`config.mk`:
```
export PLATFORM = ihp-sg13g2
export DESIGN_NAME = complement_unit_arbiter
export DESIGN_NICKNAME = d
export VERILOG_FILES = /design/src/rtl/complement_unit_arbiter.sv
export SDC_FILE = /design/constraint.sdc
export NUM_CORES = 1
export LEC_CHECK = 0
export BUFFER_PORTS_ARGS = -buffer_cell sg13g2_buf_2
export CORE_MARGIN = 20
export CORE_UTILIZATION = 53
export CTS_BUF_LIST = sg13g2_buf_8 sg13g2_buf_16
export CTS_CLUSTER_SIZE = 7
export DETAILED_ROUTE_END_ITERATION = 12
export HOLD_SLACK_MARGIN = 0.05
export PLACE_DENSITY = 0.81
export SKIP_CTS_REPAIR_TIMING = 1
export SLEW_MARGIN = 40
export SYNTH_ARGS = -nofsm -noshare
export SYNTH_HDL_FRONTEND = slang
export SYNTH_SLANG_ARGS = --single-unit
```
`constraint.sdc`:
```
create_clock -name Clock -period 0.96 [get_ports Clock]
set_input_delay 0 -clock Clock [delete_from_list [all_inputs] [get_ports Clock]]
set_output_delay 0 -clock Clock [all_outputs]
set_load 0.02 [all_outputs]
```
`src/rtl/complement_unit_arbiter.sv`:
```
// Two-requester round-robin arbiter feeding a registered complement/pass unit.
// Fixed three-state sequence per transaction: IDLE -> EXEC -> DONE.
module complement_unit_arbiter #(
    parameter int NrOfBits = 8
) (
    input  logic                Clock,
    input  logic                Reset,
    input  logic                Req_0,
    input  logic                Req_1,
    input  logic [NrOfBits-1:0] Data_0,
    input  logic [NrOfBits-1:0] Data_1,
    input  logic                Invert_0,
    input  logic                Invert_1,
    input  logic                Ack,
    output logic                Grant_0,
    output logic                Grant_1,
    output logic [NrOfBits-1:0] Result,
    output logic                Valid,
    output logic                Owner,
    output logic                Busy,
    output logic [7:0]          Count
);

    typedef enum logic [1:0] {
        IDLE = 2'd0,
        EXEC = 2'd1,
        DONE = 2'd2
    } state_e;

    state_e              state_q;
    logic                ptr_q;
    logic                sel_q;
    logic                inv_q;
    logic [NrOfBits-1:0] op_q;
    logic [NrOfBits-1:0] result_q;
    logic                owner_q;
    logic                valid_q;
    logic                busy_q;
    logic                grant0_q;
    logic                grant1_q;
    logic [7:0]          count_q;

    logic                pick_d;
    logic                inv_d;
    logic [NrOfBits-1:0] op_d;

    // Contention goes to the pointer side; a lone request always wins.
    always_comb begin
        pick_d = (Req_0 && Req_1) ? ptr_q : Req_1;
        op_d   = pick_d ? Data_1 : Data_0;
        inv_d  = pick_d ? Invert_1 : Invert_0;
    end

    always_ff @(posedge Clock or posedge Reset) begin
        if (Reset) begin
            state_q  <= IDLE;
            ptr_q    <= 1'b0;
            sel_q    <= 1'b0;
            inv_q    <= 1'b0;
            op_q     <= '0;
            result_q <= '0;
            owner_q  <= 1'b0;
            valid_q  <= 1'b0;
            busy_q   <= 1'b0;
            grant0_q <= 1'b0;
            grant1_q <= 1'b0;
            count_q  <= 8'd0;
        end else begin
            unique case (state_q)
                IDLE: begin
                    if (Req_0 || Req_1) begin
                        state_q  <= EXEC;
                        sel_q    <= pick_d;
                        op_q     <= op_d;
                        inv_q    <= inv_d;
                        grant0_q <= ~pick_d;
                        grant1_q <= pick_d;
                        busy_q   <= 1'b1;
                    end
                end
                EXEC: begin
                    state_q  <= DONE;
                    result_q <= inv_q ? ~op_q : op_q;
                    owner_q  <= sel_q;
                    valid_q  <= 1'b1;
                    grant0_q <= 1'b0;
                    grant1_q <= 1'b0;
                end
                DONE: begin
                    if (Ack) begin
                        state_q <= IDLE;
                        valid_q <= 1'b0;
                        busy_q  <= 1'b0;
                        count_q <= count_q + 8'd1;
                        ptr_q   <= ~owner_q;
                    end
                end
                default: begin
                    state_q  <= IDLE;
                    valid_q  <= 1'b0;
                    busy_q   <= 1'b0;
                    grant0_q <= 1'b0;
                    grant1_q <= 1'b0;
                end
            endcase
        end
    end

    assign Grant_0 = grant0_q;
    assign Grant_1 = grant1_q;
    assign Result  = result_q;
    assign Valid   = valid_q;
    assign Owner   = owner_q;
    assign Busy    = busy_q;
    assign Count   = count_q;

endmodule
```
Word level (Yosys, flattened, before mapping)

Cells that the tools add are included.

$add $sub $neg: 1
Reductions and logical operators: 9
Eq/ne operators: 4
Shifts and indexed selects: 0
Magnitude comparators: 0
$mul: 0
Mux-type cells: 15
Bitwise gates (word level): 6
Div/mod/pow operators: 0

Operators by type and width:

| operator                                                         | count |
|---|---|
| 8-bit 2-to-1 mux                                                 | 2 |
| 2-bit AND reduction                                              | 5 |
| 8-bit by 1-bit adder with 8-bit output (second input constant)   | 1 |
| 8-bit inverter                                                   | 1 |
| 1-bit 2-to-1 mux                                                 | 6 |
| 1-bit case mux with 3 select lines                               | 2 |
| 2-bit case mux with 3 select lines                               | 1 |
| 1-bit inverter                                                   | 5 |
| 2-bit 2-to-1 mux                                                 | 2 |
| 2-bit inequality test (second input constant)                    | 2 |
| 1-bit case mux with 2 select lines                               | 2 |
| 3-bit AND reduction                                              | 1 |
| 2-bit by 1-bit == test with 1-bit output (second input constant) | 1 |
| 2-bit == test (second input constant)                            | 1 |
| 2-bit zero test                                                  | 1 |
| 1-bit logical AND                                                | 1 |
| 1-bit logical OR                                                 | 1 |

Output and inout bits: 21
Bits in latches: 0
Word-level logic and storage cells: 47
Bits in read-only memories: 0
Memory bits (writable): 0
Input bits: 23
Register bits after elaboration: 34
Memories: 0

Longest topological paths before layout

Gate-level depths: netlist of the first run.

Depth after elaboration: 5
Gate-level depth with buffers: 5
Depth with buffers taken out: 3

Worst setup path before layout of the first run

OpenSTA, ideal clock, no wires.

Kind: register to register
Start point: register count_q[0] (netlist: Count[0])
End point: register count_q[7] (netlist: Count[7])
Data required time: 0.835 ns
Buffers on the path: 0
Arrival: 0.707 ns
Library setup time: 0.125 ns
Cell stages (with the launch flop): 4
Slack: 0.128 ns
Clock period less this slack: 0.832 ns
Path through: dfrbpq_1 nand2_1 nor4_2 xor2_1

Word-level cells in the longest chain between the ends: 1

RTL lines:

| item                                   | RTL line | source |
|---|---|---|
| start, declared                        | 41       | `logic [7:0] count_q;` |
| start signal, assigned                 | 94       | `count_q <= count_q + 8'd1;` |
| 8-bit by 1-bit adder with 8-bit output | 94       |  |

No other way between the ends.
A chain may end at the register's enable or synchronous reset.

Worst setup path in the final report of the first run

Start point: input Ack
End point: register count_q[1] (netlist: Count[1])

Word-level cells in the longest chain between the ends: 1

RTL lines:

| item                          | RTL line | source |
|---|---|---|
| start, declared               | 14       | `input logic Ack,` |
| 2-bit AND reduction (no line) | -        |  |

No other way between the ends.

==> flow_summary.toml, run 1 <==
[outcome]
status = "complete, no violations"

[final_layout]
n_antenna_cell = 0
drive_gt1_frac = 0.2594
fin_area_um2 = 3788
areaGrowthSynthToFinish_pct = 27.39
fin_util = 0.7090
fill_cells = 240
nNetsFinal = 258

[synth]
yosysWarnings = 1
yosysSeqAreaShare = 0.5601
yosysMostFrequentCell = "dfrbpq_1"
yosysUniqueCellTypes = 23
synth_nets = 185
ys_top_cells_by_count = "34 x dfrbpq_1, 24 x o21ai_1, 18 x nand4_1, 16 x nand2_1"
synthFlopType = "dfrbpq_1"
ys_top_cells_by_area = "dfrbpq_1 56%, o21ai_1 7.3%, nand4_1 6.6%"
synth_area_um2 = 2974
ys_seq_elements = 34
synth.largest_area_cell = "dfrbpq_1"
avgSynthCellArea_um2 = 18.36
synth.top_cell.area_share = 0.5601
synthCells = 162

[clocking]
htree_levels = 3
insertion_delay_ns = 0.16
tritoncts = "done"
cts.path.max_buffers = 2
clock-root-buffer = "buf_8"
clock-sinks = 34
cts_inserted_buffers = 9
clkTransAtPathRegs_ns = 0.03

[min_path]
hold_class = "in2reg"
min_to = "op_q[1]$_DFFE_PP0P_"
hold_path_depth = 3
worstHoldStart = "Data_0[1]"

[placement]
placed_area_um2 = 3397
place.gp.congestion = 0.5554
port-buffer-count = 43
post-dp-hpwl_um = 4492

[critical_path]
path_max_fanout = 7
path_buf_inv = 4
criticalPathCategory = "in2reg"
reg2reg_slack_ns = 0.09
r2r_cells = 3
r2r-start = "Count[0]$_DFFE_PP0P_"
timing.rr.end = "Count[3]$_DFFE_PP0P_"
cp_top_family = "buffers and inverters"
endpoint_kind = "register"
crit_path_start_kind = "input port"
critical_path_required_ns = 1.00
crit_path_max_incr_delay_ns = 0.34
crit_chain = "dlygate4sd3_1, buf_2, nand3b_1, buf_4, buf_1, nor2_1, xor2_1"
critPathSlowestCell = "dlygate4sd3_1"
arrival_ns = 0.94

[route]
drt_wl_total_um = 5670
postRouteAntennaNets = 0
drc = 0
first_pass_iters = 4
wire_per_inst_um = 23.72
drt_iter0_markers = 69
vias = 1379
vias_per_cell = 5.770

[power_and_ir_drop]
powerDensity_nw_per_um2 = 1563
ir_worst_vdd_uv = 12400
leakage_uw = 0.1260
power.total_uw = 5920

[sta]
finClkSkew_ns = 0.002784
fmax_ghz = 1.116
hold_violations = 0
whs_ns = 0.03230
rsz0062_at_grt = "no"
report.final.slew_viol_count = 0
layout_min_cycle_time_ns = 0.8959
setup_viol = 0
relSlewSlack = 0.9128
setup_tns_ns = 0
tightestPinTransition_ns = 0.2187
period_share = 0.9332
drv_fanout = 0

[global_routing]
overflow = 0
grt_pass1_wl_um = 8949
grt_max_degree = 9
antenna_found_initial = 0
grt_usage = 0.06352
grt_pass1_vias = 1390

[die]
io_pins = 44
num_rows = 19
nWellTaps = 0
start_util = 0.5565
dieWidth_um = 114.9
core_um2 = 5343
die_area_um2 = 13200
die_y_um = 114.9

[run]
cap_violations = 0
## per-stage QoR
stage	worst slack, ns	instances
floorplan	0.1282	162
global placement	0.1562	215
detailed placement	0.1058	215
CTS	0.09763	230
global route	0.01702	239
finish	0.06415	239
## logic make-up after synthesis
kind of cell / after synthesis / synth area share
compound gates: 28 / 0.08786
xor+xnor: 16 / 0.07810
buf+inv: 20 / 0.06467
flops: 34 / 0.5601
mux: 1 / 0.006101
simple gates: 63 / 0.2032
## report_power, final
part	total [uW]	internal (uW)	switching, uW
Clock	1100	706	393
Sequential	3060	2790	272
Combinational	1760	764	997
Total	5920	4260	1660
## layer usage
metal / global-route usage / routed length (um) / vias up
Metal1: - / - / 739
Metal2: 0.1615 / 3073 / 618
Metal3: 0.09977 / 2502 / 22
Metal4: 0.0003730 / 94 / 0
Metal5: 0 / 0 / -
## placed cells by master (no fill, tap or decap)
cell,synthesis,layout
nor2_2,1,1
buf_8,3,9
buf_2,3,47
xnor2_1,11,11
or2_2,1,1
nor2_1,4,4
nand4_1,18,18
dfrbpq_1,34,34
dlygate4sd3_1,0,9
nor4_2,2,2
xor2_1,5,5
nand2_1,16,16
nand3b_1,2,2
buf_4,1,2
inv_1,8,14
nor3_1,3,3
nand3_1,11,11
mux2_1,1,1
a21o_1,2,2
o21ai_1,24,24
buf_1,5,16
a21oi_1,2,2
nor2b_1,1,1
nand2b_1,4,4
## flip-flops by register name, indices dropped and copies added, names as in the netlist, 2 cells and up
signal and flops:
Count 8, Result 8, op_q 8, state_q 2
## layout make-up
cell class / instances / area (um^2) / share of cell area
Clock inverter: 6 / 32.66 / 0.008621
Sequential cell: 34 / 1666 / 0.4397
Clock buffer: 9 / 212.3 / 0.05603
Timing Repair Buffer: 74 / 718.5 / 0.1897
Inverter: 8 / 43.55 / 0.01149
Multi-Input combinational cell: 108 / 1116 / 0.2945
## worst reg2reg max path, stage by stage, from the launching register on
cell and delay, ns:
dfrbpq_1 0.21, nand2_1 0.19, nor3_1 0.19, xor2_1 0.15
## worst max-delay path by stage
stage / slack, ns / cells past startpoint / endpoint / start
after floorplan: 0.13 / 3 / Count[7]$_DFFE_PP0P_ / Count[0]$_DFFE_PP0P_
after global placement: 0.16 / 5 / Count[1]$_DFFE_PP0P_ / state_q[0]$_DFFE_PP0P_
after detailed placement: 0.11 / 3 / Count[3]$_DFFE_PP0P_ / Count[0]$_DFFE_PP0P_
after CTS: 0.1 / 3 / Count[3]$_DFFE_PP0P_ / Count[0]$_DFFE_PP0P_
after global routing: 0.02 / 7 / Count[1]$_DFFE_PP0P_ / Ack
final: 0.06 / 7 / Count[1]$_DFFE_PP0P_ / Ack
(Power assumes the default switching activity.)
==> run 2, diff against run 1 <==
- ABC_AREA: unset -> 1
- CORE_UTILIZATION: 53 -> 52
- SETUP_SLACK_MARGIN: unset -> 0.1
==> run 2 against run 1 <==
  * Area after synthesis is 9.3% lower
  * Critical path depth down 1
  * Global-route usage shrank 0.59 points
  * Combinational power fell by 8%
  * Critical path type is now reg2reg
==> flow_summary.toml, run 2 <==
[synth]
ys_top_cells_by_count = "37 x nand2_1, 34 x dfrbpq_1, 14 x nand3_1, 13 x a21oi_1"
yosysUniqueCellTypes = 16
yosysSeqAreaShare = 0.6178
synth.top_cell.area_share = 0.6178
ys_seq_elements = 34
synth_area_um2 = 2696
synth_nets = 175
synthFlopType = "dfrbpq_1"
avgSynthCellArea_um2 = 17.74
synth.largest_area_cell = "dfrbpq_1"
yosysWarnings = 1
yosysMostFrequentCell = "nand2_1"
ys_top_cells_by_area = "dfrbpq_1 62%, nand2_1 10%, xnor2_1 6.5%"
synthCells = 152

[power_and_ir_drop]
leakage_uw = 0.1008
ir_worst_vdd_uv = 21680
power.total_uw = 5789
powerDensity_nw_per_um2 = 1515

[critical_path]
path_max_fanout = 8
endpoint_kind = "register"
timing.rr.end = "op_q[0]$_DFFE_PP0P_"
critical_path_required_ns = 1.01
arrival_ns = 0.90
criticalPathCategory = "reg2reg"
r2r_cells = 6
reg2reg_slack_ns = 0.11
crit_path_start_kind = "register"
r2r-start = "state_q[1]$_DFFE_PP0P_"

[placement]
port-buffer-count = 43
place.gp.congestion = 0.5465
post-place-ws_ns = 0.06543
post-dp-hpwl_um = 3947

[die]
dieWidth_um = 112.0
die_y_um = 112.0
num_rows = 18
die_area_um2 = 12550
io_pins = 44
nWellTaps = 0
start_util = 0.5541
core_um2 = 4866

[global_routing]
grt_pass1_wl_um = 7725
grt_pass1_vias = 1250
overflow = 0
grt_usage = 0.05761
antenna_found_initial = 0
grt_max_degree = 9

[clocking]
cts.path.max_buffers = 2
cts_inserted_buffers = 9
htree_levels = 3
insertion_delay_ns = 0.17
clkTransAtPathRegs_ns = 0.03
clock-root-buffer = "buf_8"
clock-sinks = 34
tritoncts = "done"

[final_layout]
areaGrowthSynthToFinish_pct = 41.72
drive_gt1_frac = 0.3184
layout_commonest_cell = "buf_2"
fill_cells = 181
n_antenna_cell = 0
mostFrequentLayoutCells = "48 x buf_2, 32 x dfrbpq_1, 29 x nand2_1, 19 x inv_1, 16 x dlygate4sd3_1"
nNetsFinal = 263

[min_path]
hold_path_depth = 3
hold_class = "in2reg"
min_to = "op_q[6]$_DFFE_PP0P_"
worstHoldStart = "Data_1[6]"

[sta]
setup_viol = 0
fmax_ghz = 1.170
hold_violations = 0
period_share = 0.8901
relSlewSlack = 0.9078
finClkSkew_ns = 0.002883
tightestPinTransition_ns = 0.2312
worst_slack_ns = 0.1055
layout_min_cycle_time_ns = 0.8545
report.final.slew_viol_count = 0
setup_tns_ns = 0
rsz0062_at_grt = "yes"
drv_fanout = 0

[route]
first_pass_iters = 4
drt_wl_total_um = 5402
wl_metal3_um = 2328
drc = 0
wire_per_inst_um = 22.05
postRouteAntennaNets = 0
drt_iter0_markers = 83
dr_wl_metal4_um = 70
metal2_length_um = 3003
vias = 1294
vias_per_cell = 5.282

[outcome]
status = "complete, no violations"

[run]
cap_violations = 0
## run 2: final cells by class
class	instances	area [um^2]	area share
Clock buffer	9	212.3	0.05556
Clock inverter	7	38.10	0.009972
Inverter	13	76.20	0.01994
Multi-Input combinational cell	102	979.8	0.2564
Sequential cell	34	1669	0.4368
Timing Repair Buffer	80	845.5	0.2213
## run 2: worst max-delay path by stage
| stage | slack, ns | cells past startpoint | startpoint | end |
|---|---|---|---|---|
| 4_1_cts | 0.05 | 6 | state_q[0]$_DFFE_PP0P_ | inv_q$_DFFE_PP0P_ |
| 3_5_place_dp | 0.07 | 5 | state_q[1]$_DFFE_PP0P_ | op_q[7]$_DFFE_PP0P_ |
| 2_1_floorplan | 0.07 | 5 | state_q[0]$_DFFE_PP0P_ | Count[6]$_DFFE_PP0P_ |
| 6_report | 0.11 | 6 | state_q[1]$_DFFE_PP0P_ | op_q[0]$_DFFE_PP0P_ |
| 3_3_place_gp | 0.09 | 6 | state_q[1]$_DFFE_PP0P_ | op_q[2]$_DFFE_PP0P_ |
| 5_1_grt | 0.04 | 6 | state_q[1]$_DFFE_PP0P_ | op_q[0]$_DFFE_PP0P_ |
## run 2: kinds of logic (layout without fill, tap and decap cells)
logic type,count (synthesis),after routing,synth area share
AO/OA/AOI/OAI,18,18,0.06123
buffers and inverters,16,109,0.03634
AND/OR/NAND/NOR,70,70,0.2093
flip-flops,34,34,0.6178
XOR/XNOR,14,14,0.07537
## run 2: critical path, cell delays in order, from the launching register on
cell	delay [ns]
dfrbpq_2	0.20
nor2_2	0.07
o21ai_1	0.13
nor2_2	0.13
buf_8	0.12
nand2_2	0.05
nand3_1	0.04
## run 2: where the power goes
part	internal (uW)	switching, uW
Clock	709	400
Sequential	2790	274
Combinational	748	871
Total	4240	1550
## run 2: routing by layer
metal | up-vias | GRT usage | share of wire
Metal2 | 577 | 0.1479 | 0.56
Metal3 | 22 | 0.09009 | 0.43
Metal4 | 0 | 0 | 0.013
Metal5 | - | 0 | 0
Metal1 | 695 | - | -
## run 2: per-stage QoR
step | utilization | std cells | hold slack (ns) | area [um^2]
2_1_floorplan | - | 152 | 0.1170 | 2700
3_3_place_gp | 0.6585 | 206 | 0.1859 | 3204
3_5_place_dp | 0.6585 | 206 | 0.1920 | 3204
4_1_cts | 0.7099 | 222 | 0.01504 | 3455
5_1_grt | 0.7852 | 245 | 0.04320 | 3821
6_report | 0.7852 | 245 | 0.03811 | 3821
